`src/rtl/stream_rr_arbiter.sv`:
```
// Merges NumInputs valid/ready streams onto one registered output stream with
// packet-aware round-robin arbitration: a granted input keeps the output until its last beat.
module stream_rr_arbiter #(
    parameter int NumInputs = 4,
    parameter int DataBits  = 8,
    localparam int SrcBits  = (NumInputs > 2) ? $clog2(NumInputs) : 1
) (
    input  logic                          clk,
    input  logic                          rst,
    input  logic [NumInputs-1:0]          din_valid,
    output logic [NumInputs-1:0]          din_ready,
    input  logic [NumInputs*DataBits-1:0] din_data,
    input  logic [NumInputs-1:0]          din_last,
    output logic                          dout_valid,
    input  logic                          dout_ready,
    output logic [DataBits-1:0]           dout_data,
    output logic                          dout_last,
    output logic [SrcBits-1:0]            dout_src
);
    localparam int IdxBits = SrcBits + 1;
    localparam logic [IdxBits-1:0] NumIdx  = IdxBits'(NumInputs);
    localparam logic [SrcBits-1:0] LastIdx = SrcBits'(NumInputs - 1);

    localparam logic [0:0] ST_UNLOCKED = 1'b0;
    localparam logic [0:0] ST_LOCKED   = 1'b1;

    logic [0:0]          state_reg;
    logic [SrcBits-1:0]  grant_reg;
    logic [SrcBits-1:0]  rr_ptr_reg;
    logic                dout_valid_reg;
    logic [DataBits-1:0] dout_data_reg;
    logic                dout_last_reg;
    logic [SrcBits-1:0]  dout_src_reg;

    logic                locked;
    logic [IdxBits-1:0]  cand;
    logic [SrcBits-1:0]  search_sel;
    logic                search_hit;
    logic [SrcBits-1:0]  sel;
    logic                sel_ok;
    logic                load_ok;
    logic                acc;
    logic                sel_last;
    logic [DataBits-1:0] din_slice [NumInputs];

    function automatic logic [SrcBits-1:0] wrap_inc(input logic [SrcBits-1:0] idx);
        return (idx == LastIdx) ? '0 : idx + 1'b1;
    endfunction

    assign locked = (state_reg == ST_LOCKED);

    // Rotating-priority search starting at rr_ptr; the wrap is an explicit
    // compare so non-power-of-two input counts work.
    always_comb begin
        cand       = '0;
        search_sel = '0;
        search_hit = 1'b0;
        for (int k = 0; k < NumInputs; k++) begin
            cand = {1'b0, rr_ptr_reg} + IdxBits'(k);
            if (cand >= NumIdx) begin
                cand = cand - NumIdx;
            end
            if (!search_hit && din_valid[cand[SrcBits-1:0]]) begin
                search_hit = 1'b1;
                search_sel = cand[SrcBits-1:0];
            end
        end
    end

    assign sel      = locked ? grant_reg : search_sel;
    assign sel_ok   = locked | search_hit;
    assign load_ok  = !dout_valid_reg | dout_ready;
    assign acc      = |(din_valid & din_ready);
    assign sel_last = din_last[sel];

    generate
        for (genvar gi = 0; gi < NumInputs; gi++) begin : g_in
            assign din_slice[gi] = din_data[gi*DataBits +: DataBits];
            // Gated by rst so valid inputs are ignored while reset is held.
            assign din_ready[gi] = rst & sel_ok & load_ok & (sel == SrcBits'(gi));
        end
    endgenerate

    always_ff @(posedge clk or negedge rst) begin
        if (!rst) begin
            state_reg      <= ST_UNLOCKED;
            grant_reg      <= '0;
            rr_ptr_reg     <= '0;
            dout_valid_reg <= 1'b0;
            dout_data_reg  <= '0;
            dout_last_reg  <= 1'b0;
            dout_src_reg   <= '0;
        end else begin
            if (acc) begin
                dout_valid_reg <= 1'b1;
                dout_data_reg  <= din_slice[sel];
                dout_last_reg  <= sel_last;
                dout_src_reg   <= sel;
            end else if (dout_ready) begin
                dout_valid_reg <= 1'b0;
            end

            if (acc) begin
                case (state_reg)
                    ST_UNLOCKED: begin
                        if (!sel_last) begin
                            state_reg <= ST_LOCKED;
                            grant_reg <= sel;
                        end else begin
                            rr_ptr_reg <= wrap_inc(sel);
                        end
                    end
                    default: begin
                        if (sel_last) begin
                            state_reg  <= ST_UNLOCKED;
                            rr_ptr_reg <= wrap_inc(grant_reg);
                        end
                    end
                endcase
            end
        end
    end

    assign dout_valid = dout_valid_reg;
    assign dout_data  = dout_data_reg;
    assign dout_last  = dout_last_reg;
    assign dout_src   = dout_src_reg;

endmodule

```
`config.mk`:
```
export PLATFORM = asap7
export DESIGN_NAME = stream_rr_arbiter
export DESIGN_NICKNAME = d
export VERILOG_FILES = /design/src/rtl/stream_rr_arbiter.sv
export SDC_FILE = /design/constraint.sdc
export NUM_CORES = 1
export LEC_CHECK = 0
export BUFFER_PORTS_ARGS = -buffer_cell BUFx2_ASAP7_75t_R
export CAP_MARGIN = 0
export CORE_MARGIN = 1
export CORE_UTILIZATION = 40
export CORNER = WC
export CTS_CLUSTER_DIAMETER = 20
export DETAILED_ROUTE_END_ITERATION = 8
export GPL_TIMING_DRIVEN = 1
export PLACE_DENSITY = 0.68
export SLEW_MARGIN = 20
export SYNTH_ARGS = -nofsm -noshare
export SYNTH_HDL_FRONTEND = slang
export SYNTH_SLANG_ARGS = --single-unit
```
`constraint.sdc`:
```
# times in ps, capacitances in fF
create_clock -name clk -period 500 [get_ports clk]
set_input_delay 75 -clock clk [delete_from_list [all_inputs] [get_ports clk]]
set_output_delay 75 -clock clk [all_outputs]
set_load 2 [all_outputs]
```
==> results.sh, run 1 <==
export IMPL_hold_slack_ps=11.0
export IMPL_finalHoldViolations=0
export IMPL_worst_slew_pin_slew_ps=120
export IMPL_async_flop_share=1.00
export IMPL_first_pass_iters=3
export IMPL_cts_root_buf="BUFx2"
export IMPL_powerDensity_nw_per_um2=10700
export IMPL_grt_ovfl_total=0
export IMPL_crit_path_start_kind="flop"
export IMPL_start_util=0.420
export IMPL_multi_input_area_sq_um=16.1
export IMPL_slew_limit_headroom=0.625
export IMPL_fillers=321
export IMPL_initialDrtViolationCount=69
export IMPL_synth_seq_cells=17
export IMPL_max_freq_ghz=1.84
export IMPL_ctsHoldBuffers=0
export IMPL_track_usage=0.0790
export IMPL_core_rowCount=28
export IMPL_ctsHtreeMaxLevel=1
export IMPL_drv_cap=0
export IMPL_dieArea_sq_um=97.6
export IMPL_insertedDiodeCount=0
export IMPL_dp_cells=325
export IMPL_first_global_vias=2151
export IMPL_clk_path_buf_depth=2
export IMPL_critPathKind="reg -> out"
export IMPL_grt_setup_unrepaired="true"
export IMPL_power_leakage_nw=409
export IMPL_pre_cts_slack_ps=-6.28
export IMPL_ant_nets=0
export IMPL_regArea_sq_um=6.44
export IMPL_clk_pin_slew_ps=51
export IMPL_fin_tns_setup_ps=-520
export IMPL_critPathRequiredTime_ps=425
export IMPL_avgSynthCellArea_sq_um=0.140
export IMPL_largest_register_ffs=8
export IMPL_clock_sinks=17
export IMPL_synth_cell_type_count=37
export IMPL_ys_top_cells_by_count="AND4x1 (19), INVx1 (19), DFFASRHQNx1 (17)"
export IMPL_fin_skew_ps=7.14
export IMPL_wl_um=662
export IMPL_cts_tree="done"
export IMPL_final_nets=346
export IMPL_worstSetupEndpointType="primary output"
export IMPL_via_per_inst=6.85
export IMPL_synth_top_cell_area_share=0.259
export IMPL_dieHeight_um=9.88
export IMPL_grt_max_degree=19
export IMPL_grt_pass1_wl_um=999
export IMPL_wl_per_cell_um=1.85
export IMPL_instances_no_fill=358
export IMPL_ys_flop_type="DFFASRHQNx1"
export IMPL_outcome="finished, violations left"
export IMPL_synth_top_area_cell="DFFASRHQNx1"
export IMPL_crit_arrival_ps=469
export IMPL_via_count=2453
export IMPL_die_w_um=9.88
export IMPL_layout_drive_gt1_share=0.573
export IMPL_globalplace_congestion=0.547
export IMPL_setup_violations=20
export IMPL_drc=0
export IMPL_r2r_setup_slack_ps=-33
export IMPL_area_growth_pct=46.4
export IMPL_ys_seq_area_frac=0.259
export IMPL_ioPinCount=59
export IMPL_peakVddDrop_uv=2680
export IMPL_crit_fanout=4
export IMPL_clk_latency_ps=69
export IMPL_port_buffers=58
export IMPL_ys_warn_count=1
export IMPL_syn_inst=178
export IMPL_finalMaxSlewViolations=0
export IMPL_dp_hpwl_um=500
export IMPL_period_share=1.09
export IMPL_period_minus_slack_ps=544
export IMPL_numCtsBuffers=3
export IMPL_hold_path_class="in -> reg"
export IMPL_ys_top_cells_by_area="DFFASRHQNx1 (26%), AOI221x1 (9.9%), AND4x1 (7.8%), AOI211x1 (6.3%), AOI21x1 (4.2%)"
export IMPL_violations="setup timing"
export IMPL_worst_slack_ps=-44.5
export IMPL_synthesis_area_sq_um=24.8
export IMPL_coreArea_sq_um=59.2
-- what timing repair did --
action	4_1_cts	5_1_grt
cloned	0	1
hold endpoints to repair	0	0
setup buffers	18	12
gates resized for setup	12	20
pin swaps	22	23
setup endpoints to repair	12	20
-- worst max-delay path: stages (launching register included) --
cell and delay, ps:
DFFASRHQNx1 122, BUFx3 43, OR4x1 63, AO221x1 55
AND4x2 35, BUFx6f 29, NAND2x2 15, INVx2 13
BUFx6f 25
-- logic make-up (layout without fill, tap and decap cells) --
group,Yosys count,after routing,synth area share
AOI/OAI and AO/OA,72,72,0.428
other,1,17,0.00176
and+or+nand+nor,49,50,0.195
xor gates and xnor gates,1,1,0.00646
buffers and inverters,38,145,0.109
DFF,17,17,0.259
-- path summary, 6_finish.rpt --
kind | cells after the start | to | start
setup / recovery | 8 | din_ready[0] | rr_ptr_reg[0]
hold reg to reg | 1 | dout_valid | dout_valid
max in group asynchronous | 2 | dout_src[1] | rst
min in group asynchronous | 2 | grant_reg[0] | rst
hold / removal | 2 | dout_valid | dout_ready
setup reg to reg | 9 | dout_data[1] | rr_ptr_reg[0]
-- routing by layer --
layer | routed length, um | track usage | vias to the layer above
M1 | - | - | 919
M2 | 242 | 0.182 | 1303
M3 | 309 | 0.149 | 184
M4 | 61 | 0.0132 | 47
M5 | 49 | 0.0413 | 0
M6 | 0 | 0 | 0
M7 | 0 | 0 | -
-- cells in the final DEF, fill, tap and decap left out, types with 4 or more instances in the layout --
master,count
OA21x2,7
TIEHIx1,17
DFFASRHQNx1,17
OR3x1,4
AOI221x1,12
AND4x1,19
AO21x2,10
BUFx3,21
INVx1,18
BUFx2,87
BUFx6f,11
OR4x1,5
OAI21x1,5
AOI211x1,9
AO221x1,4
INVx2,4
AOI21x1,9
-- cell type report --
type                       instances  area share
tie                               17      0.0204
sequential                        17       0.177
multi-input combinational        123       0.442
timing repair buffer             118       0.273
clock buffer                       4      0.0116
inverter                          23      0.0301
tap                               56      0.0449
-- metrics by stage --
| step | power, mW | instance area (sq um) | util |
|---|---|---|---|
| after floorplan | 0.267 | 25.6 | - |
| after global placement | 0.317 | 32.6 | 0.550 |
| after detailed placement | 0.319 | 32.6 | 0.550 |
| after CTS | 0.365 | 34.9 | 0.589 |
| after global routing | 0.403 | 36.4 | 0.615 |
| final | 0.389 | 36.4 | 0.615 |
-- power breakdown --
group | leakage [nW] | switching (mW) | total [mW] | internal [mW]
logic | 361 | 0.146 | 0.302 | 0.156
registers | 40.5 | 0.00932 | 0.0641 | 0.0547
clock network | 7.07 | 0.0113 | 0.0227 | 0.0114
total | 409 | 0.167 | 0.389 | 0.222
Power figures use the tool's default switching activity.
==> inputs of run 2 (changes only) <==
--- a/config.mk
+++ b/config.mk
@@ -8,12 +8,12 @@
 export BUFFER_PORTS_ARGS = -buffer_cell BUFx2_ASAP7_75t_R
 export CAP_MARGIN = 0
 export CORE_MARGIN = 1
-export CORE_UTILIZATION = 40
+export CORE_UTILIZATION = 48
 export CORNER = WC
 export CTS_CLUSTER_DIAMETER = 20
 export DETAILED_ROUTE_END_ITERATION = 8
 export GPL_TIMING_DRIVEN = 1
-export PLACE_DENSITY = 0.68
+export PLACE_DENSITY = 0.79
 export SLEW_MARGIN = 20
 export SYNTH_ARGS = -nofsm -noshare
 export SYNTH_HDL_FRONTEND = slang
==> run 2 against run 1 <==
  * Combinational power rose by 4%
  * Critical endpoint is now din_ready[3]
  * Wire length rose by 4.1%
  * Global-route usage rose by 1.3 points
  * Sequential power rose by 2%
  * Flip-flop and latch count did not move
  * Non-clock buffer count rose by 4
  * Hold slack improved by 6.8 ps
  * Final area rose by 1.0%
  * Critical path depth did not move
  * The run still ends with setup timing unresolved
==> results.sh, run 2 (same netlist as run 1, synthesis figures left out) <==
export IMPL_period_minus_slack_ps=547
export IMPL_instances_no_fill=359
export IMPL_critPathKind="reg -> out"
export IMPL_port_buffers=58
export IMPL_violations="setup timing"
export IMPL_coreArea_sq_um=50.0
export IMPL_layout_commonest_cell="BUFx2"
export IMPL_finalMaxSlewViolations=0
export IMPL_wl_um=689
export IMPL_clk_pin_slew_ps=45
export IMPL_mostFrequentLayoutCells="BUFx2 (91), AND4x1 (19), BUFx3 (19)"
export IMPL_worstSetupStartpoint="rr_ptr_reg[0]"
export IMPL_hold_path_class="in -> reg"
export IMPL_dieArea_sq_um=84.5
export IMPL_finalHoldViolations=0
export IMPL_period_share=1.09
export IMPL_min_from="dout_ready"
export IMPL_globalplace_congestion=0.550
export IMPL_track_usage=0.0919
export IMPL_clock_sinks=17
export IMPL_area_growth_pct=47.9
export IMPL_crit_end="din_ready[3]"
export IMPL_crit_chain="INVx1 > BUFx3 > NAND2x2 > AOI221x1 > OR3x1 > BUFx3 > AND3x1 > BUFx3"
export IMPL_fin_skew_ps=6.06
export IMPL_max_freq_ghz=1.83
export IMPL_critPathRequiredTime_ps=425
export IMPL_ctsHtreeMaxLevel=1
export IMPL_reg2reg_depth=10
export IMPL_worstReg2RegStart="rr_ptr_reg[0]"
export IMPL_max_stage_delay_ps=123
export IMPL_core_rowCount=26
export IMPL_slew_limit_headroom=0.656
export IMPL_grt_max_degree=18
export IMPL_outcome="finished, violations left"
export IMPL_via_count=2484
export IMPL_power_leakage_nw=409
export IMPL_dp_hpwl_um=483
export IMPL_largest_register_ffs=8
export IMPL_layout_drive_gt1_share=0.580
export IMPL_worst_slack_ps=-47.4
export IMPL_powerDensity_nw_per_um2=10900
export IMPL_stdcell_area_sq_um=36.8
export IMPL_cts_tree="done"
export IMPL_drv_cap=0
export IMPL_initialDrtViolationCount=63
export IMPL_via_per_inst=6.92
export IMPL_insertedDiodeCount=0
export IMPL_pre_cts_slack_ps=-4.03
export IMPL_worst_slew_pin_slew_ps=110
export IMPL_worstSetupEndpointType="primary output"
export IMPL_grt_pass1_wl_um=1020
export IMPL_clk_latency_ps=66
export IMPL_grt_ovfl_total=0
export IMPL_peakVddDrop_uv=3210
export IMPL_setup_violations=19
export IMPL_ant_nets=0
export IMPL_first_global_vias=2253
export IMPL_total_power_mw=0.401
export IMPL_crit_path_start_kind="flop"
export IMPL_ctsHoldBuffers=0
export IMPL_crit_arrival_ps=472
export IMPL_crit_fanout=4
export IMPL_die_w_um=9.19
export IMPL_ioPinCount=59
export IMPL_crit_slowest_cell="DFFASRHQNx1"
export IMPL_grt_setup_unrepaired="true"
export IMPL_clk_path_buf_depth=2
export IMPL_r2r_end="dout_data[4]"
export IMPL_start_util=0.496
export IMPL_cts_root_buf="BUFx2"
export IMPL_dp_cells=325
export IMPL_drc=0
export IMPL_dieHeight_um=9.19
export IMPL_r2r_setup_slack_ps=-43
export IMPL_timing_critical_path_mode_cell="BUFx3"
export IMPL_fillers=239
export IMPL_wl_per_cell_um=1.92
export IMPL_first_pass_iters=4
export IMPL_numCtsBuffers=3
export IMPL_post_dp_cell_area_sq_um=33.0
export IMPL_final_nets=351
[run 2: metrics by stage]
step | setup TNS (ps) | hold WS [ps] | util
floorplan | -10.4 | 46.8 | -
finish | -631 | 17.8 | 0.735
CTS | -382 | 18.2 | 0.713
global route | -856 | 14.3 | 0.735
detailed placement | -13.6 | 94.8 | 0.660
global placement | 0 | 92.9 | 0.660
[run 2: report_power, final]
part	leakage [nW]	total (mW)	internal, mW	switching, mW
clock	7.07	0.0211	0.0114	0.00977
combinational	362	0.315	0.162	0.152
sequential	40.5	0.0655	0.0548	0.0107
total	409	0.401	0.228	0.172
[run 2: worst min path at each step]
| stage | to | slack (ps) | cells past startpoint |
|---|---|---|---|
| 2_1_floorplan | dout_data[0] | 47 | 0 |
| 3_3_place_gp | dout_valid | 93 | 1 |
| 3_5_place_dp | dout_valid | 95 | 1 |
| 4_1_cts | dout_valid | 18 | 2 |
| 5_1_grt | dout_valid | 14 | 2 |
| 6_report | dout_valid | 18 | 2 |
[run 2: worst max-delay path, delay by kind of cell (launching register included)]
family / cells / cell delay (ps)
buf+inv: 4 / 139
flops: 1 / 123
simple gates: 3 / 105
compound gates: 1 / 37
[run 2: final cells by class]
class | count | area [sq um] | share of cell area
clock buffer | 4 | 0.423 | 0.0115
inverter | 23 | 1.09 | 0.0298
multi-input combinational | 124 | 16.3 | 0.443
sequential | 17 | 6.44 | 0.175
tap | 52 | 1.52 | 0.0413
tie | 17 | 0.744 | 0.0202
timing repair buffer | 122 | 10.3 | 0.279
[run 2: metal layers]
layer  part of all wire  routed length (um)  global-route usage  vias to the layer above
M1                    -                   -                   -                      932
M2                 0.34                 232               0.195                     1312
M3                 0.52                 356               0.191                      186
M4                0.084                  58              0.0162                       50
M5                0.060                  41              0.0452                        2
M6                    0                   0                   0                        2
M7                    0                   0                   0                        -
[run 2: repair_timing]
item                                   CTS  global route
pin swaps                               29            16
setup endpoints to repair               16            20
setup buffers                           19             9
resized for setup                       21             9
cloned                                   1             1
endpoints found under the hold margin    0             0
==> inputs of run 3 (changes only) <==
--- a/config.mk
+++ b/config.mk
@@ -5,15 +5,16 @@
 export SDC_FILE = /design/constraint.sdc
 export NUM_CORES = 1
 export LEC_CHECK = 0
+export ABC_AREA = 1
 export BUFFER_PORTS_ARGS = -buffer_cell BUFx2_ASAP7_75t_R
 export CAP_MARGIN = 0
 export CORE_MARGIN = 1
-export CORE_UTILIZATION = 48
+export CORE_UTILIZATION = 50
 export CORNER = WC
 export CTS_CLUSTER_DIAMETER = 20
 export DETAILED_ROUTE_END_ITERATION = 8
 export GPL_TIMING_DRIVEN = 1
-export PLACE_DENSITY = 0.79
+export PLACE_DENSITY = 0.78
 export SLEW_MARGIN = 20
 export SYNTH_ARGS = -nofsm -noshare
 export SYNTH_HDL_FRONTEND = slang
==> constraint.sdc (replaced) <==
# times in ps, capacitances in fF
create_clock -name clk -period 660 [get_ports clk]
set_input_delay 99 -clock clk [delete_from_list [all_inputs] [get_ports clk]]
set_output_delay 99 -clock clk [all_outputs]
set_load 2 [all_outputs]
==> run 3 against run 2 <==
  * The run still ends with setup timing unresolved
  * Die area is 0.30% lower
  * Flip-flop and latch count stayed put
  * Power fell by 18%
  * Count of clock-buffer cells in the layout is the same
  * Global-route usage shrank 0.69 points
  * Critical path type unchanged
  * Critical endpoint is now din_ready[2]
  * Largest power group unchanged
==> results.sh, run 3 <==
export IMPL_powerDensity_nw_per_um2=9260
export IMPL_via_count=2218
export IMPL_area_growth_pct=38.1
export IMPL_setup_violations=3
export IMPL_grt_max_degree=18
export IMPL_ctsHoldBuffers=0
export IMPL_power_leakage_nw=351
export IMPL_min_from="dout_ready"
export IMPL_peakVddDrop_uv=2410
export IMPL_dp_cells=343
export IMPL_finalHoldViolations=0
export IMPL_clk_path_buf_depth=2
export IMPL_dieArea_sq_um=84.3
export IMPL_instances_no_fill=370
export IMPL_synthesis_area_sq_um=25.8
export IMPL_critPathRequiredTime_ps=561
export IMPL_synth_top_area_cell="DFFASRHQNx1"
export IMPL_ys_seq_area_frac=0.250
export IMPL_grt_pass1_wl_um=925
export IMPL_ys_top_cells_by_area="DFFASRHQNx1 (25%), OAI21x1 (15%), NAND2x1 (12%), NOR2x1 (9.2%), AO22x1 (8.1%)"
export IMPL_synth_seq_cells=17
export IMPL_finish_utilization=0.711
export IMPL_cts_root_buf="BUFx2"
export IMPL_fin_tns_setup_ps=-14.5
export IMPL_grt_ovfl_total=0
export IMPL_finalMaxSlewViolations=0
export IMPL_final_nets=362
export IMPL_timing_critical_path_mode_cell="NAND2x1"
export IMPL_worst_slack_ps=-7.00
export IMPL_crit_chain="BUFx10 > INVx5 > NAND2x1 > NAND2x1 > NOR2x1 > NAND2x1 > NOR2x2 > AOI21x1 > AOI21x1 > NAND3x1 > BUFx3 > INVx2 > BUFx6f"
export IMPL_via_per_inst=5.99
export IMPL_track_usage=0.0851
export IMPL_crit_arrival_ps=568
export IMPL_crit_fanout=6
export IMPL_critPathKind="reg -> out"
export IMPL_dp_hpwl_um=470
export IMPL_post_dp_cell_area_sq_um=32.3
export IMPL_wl_um=610
export IMPL_ctsHtreeMaxLevel=1
export IMPL_r2r_end="dout_data[1]"
export IMPL_ant_nets=0
export IMPL_drv_cap=0
export IMPL_start_util=0.515
export IMPL_async_flop_share=1.00
export IMPL_numCtsBuffers=3
export IMPL_reg2reg_depth=17
export IMPL_period_share=1.01
export IMPL_ys_flop_type="DFFASRHQNx1"
export IMPL_stdcell_area_sq_um=35.6
export IMPL_mostFrequentLayoutCells="BUFx2 (82), OAI21x1 (33), NAND2x1 (31)"
export IMPL_ys_warn_count=1
export IMPL_hold_path_class="in -> reg"
export IMPL_globalplace_congestion=0.537
export IMPL_crit_path_start_kind="flop"
export IMPL_ys_top_cells_by_count="NAND2x1 (34), INVx1 (33), OAI21x1 (33)"
export IMPL_worstSetupEndpointType="primary output"
export IMPL_violations="setup timing"
export IMPL_avgSynthCellArea_sq_um=0.123
export IMPL_r2r_setup_slack_ps=-3
export IMPL_worstHoldPathCells=3
export IMPL_insertedDiodeCount=0
export IMPL_cts_tree="done"
export IMPL_worst_slew_pin_slew_ps=117
export IMPL_period_minus_slack_ps=667
export IMPL_outcome="finished, violations left"
export IMPL_port_buffers=58
export IMPL_die_w_um=9.18
export IMPL_largest_register_ffs=8
export IMPL_layout_drive_gt1_share=0.390
export IMPL_slew_limit_headroom=0.633
export IMPL_worstReg2RegStart="rr_ptr_reg[0]"
export IMPL_crit_slowest_cell="DFFASRHQNx1"
export IMPL_initialDrtViolationCount=9
export IMPL_clock_sinks=17
export IMPL_max_freq_ghz=1.50
export IMPL_clk_latency_ps=68
export IMPL_whs_endpoint="dout_valid"
export IMPL_coreArea_sq_um=50.0
export IMPL_core_rowCount=26
export IMPL_fin_skew_ps=6.54
export IMPL_dieHeight_um=9.18
export IMPL_ioPinCount=59
export IMPL_layout_commonest_cell="BUFx2"
export IMPL_grt_setup_unrepaired="true"
export IMPL_fillers=275
export IMPL_clk_pin_slew_ps=50
export IMPL_syn_inst=209
export IMPL_wl_per_cell_um=1.65
export IMPL_synth_cell_type_count=23
export IMPL_max_stage_delay_ps=119
export IMPL_first_pass_iters=2
export IMPL_drc=0
export IMPL_synth_top_cell_area_share=0.250
export IMPL_first_global_vias=2047
export IMPL_yosys_cell_count_top_type="NAND2x1"
-- run 3: cells by family after synthesis --
group           synth area share
compound gates             0.301
xor+xnor                  0.0124
flops                      0.250
buf+inv                   0.0984
simple gates               0.336
other cells              0.00170
-- run 3: worst max-delay path by stage --
stage	slack [ps]	depth (start not counted)	from	to
after floorplan	14	16	rr_ptr_reg[0]	dout_data[0]
after global placement	3	15	rr_ptr_reg[0]	dout_data[0]
after detailed placement	8	15	rr_ptr_reg[0]	dout_data[6]
after CTS	-0.5	13	rr_ptr_reg[0]	din_ready[2]
after global routing	-24	11	rr_ptr_reg[0]	din_ready[3]
final	-7	13	rr_ptr_reg[0]	din_ready[2]
-- run 3: per-layer routing --
metal / vias up / routed length, um / GRT usage
M7: - / 0 / 0
M6: 0 / 0 / 0
M5: 0 / 46 / 0.0445
M4: 46 / 55 / 0.0201
M3: 148 / 291 / 0.163
M2: 1146 / 216 / 0.187
M1: 878 / - / -
-- run 3: where the power goes --
group	switching, mW	internal (mW)	leakage, nW
clock	0.00792	0.00862	7.07
combinational	0.154	0.110	305
sequential	0.00770	0.0402	38.6
total	0.170	0.159	351
-- run 3: stage by stage --
stage	setup slack [ps]	power, mW	hold slack, ps
global route	-23.6	0.343	54.1
finish	-7.00	0.329	57.1
detailed placement	7.77	0.273	83.2
CTS	-0.498	0.303	55.2
floorplan	14.4	0.239	70.8
global placement	3.02	0.272	81.7
-- run 3: final cells by class --
type | count | area [sq um] | area share
flip-flops and latches | 17 | 6.44 | 0.181
multi-input cells | 151 | 17.0 | 0.479
repair buffers | 95 | 7.83 | 0.220
inverters | 34 | 1.59 | 0.0447
tie cells | 17 | 0.744 | 0.0209
well taps | 52 | 1.52 | 0.0426
clock buffers | 4 | 0.423 | 0.0119
-- run 3: repair_timing --
action	4_1_cts	5_1_grt
endpoints found under the setup margin	9	11
setup buffers	9	12
gates resized for setup	4	23
pin swaps	1	17
cloned	0	2
-- run 3: worst max-delay path: cells and delay by family (launching register included) --
| kind | cells | cell delay, ps |
|---|---|---|
| AND/OR/NAND/NOR | 6 | 173 |
| AO/OA/AOI/OAI | 2 | 52 |
| buffers and inverters | 5 | 151 |
| flip-flops | 1 | 119 |
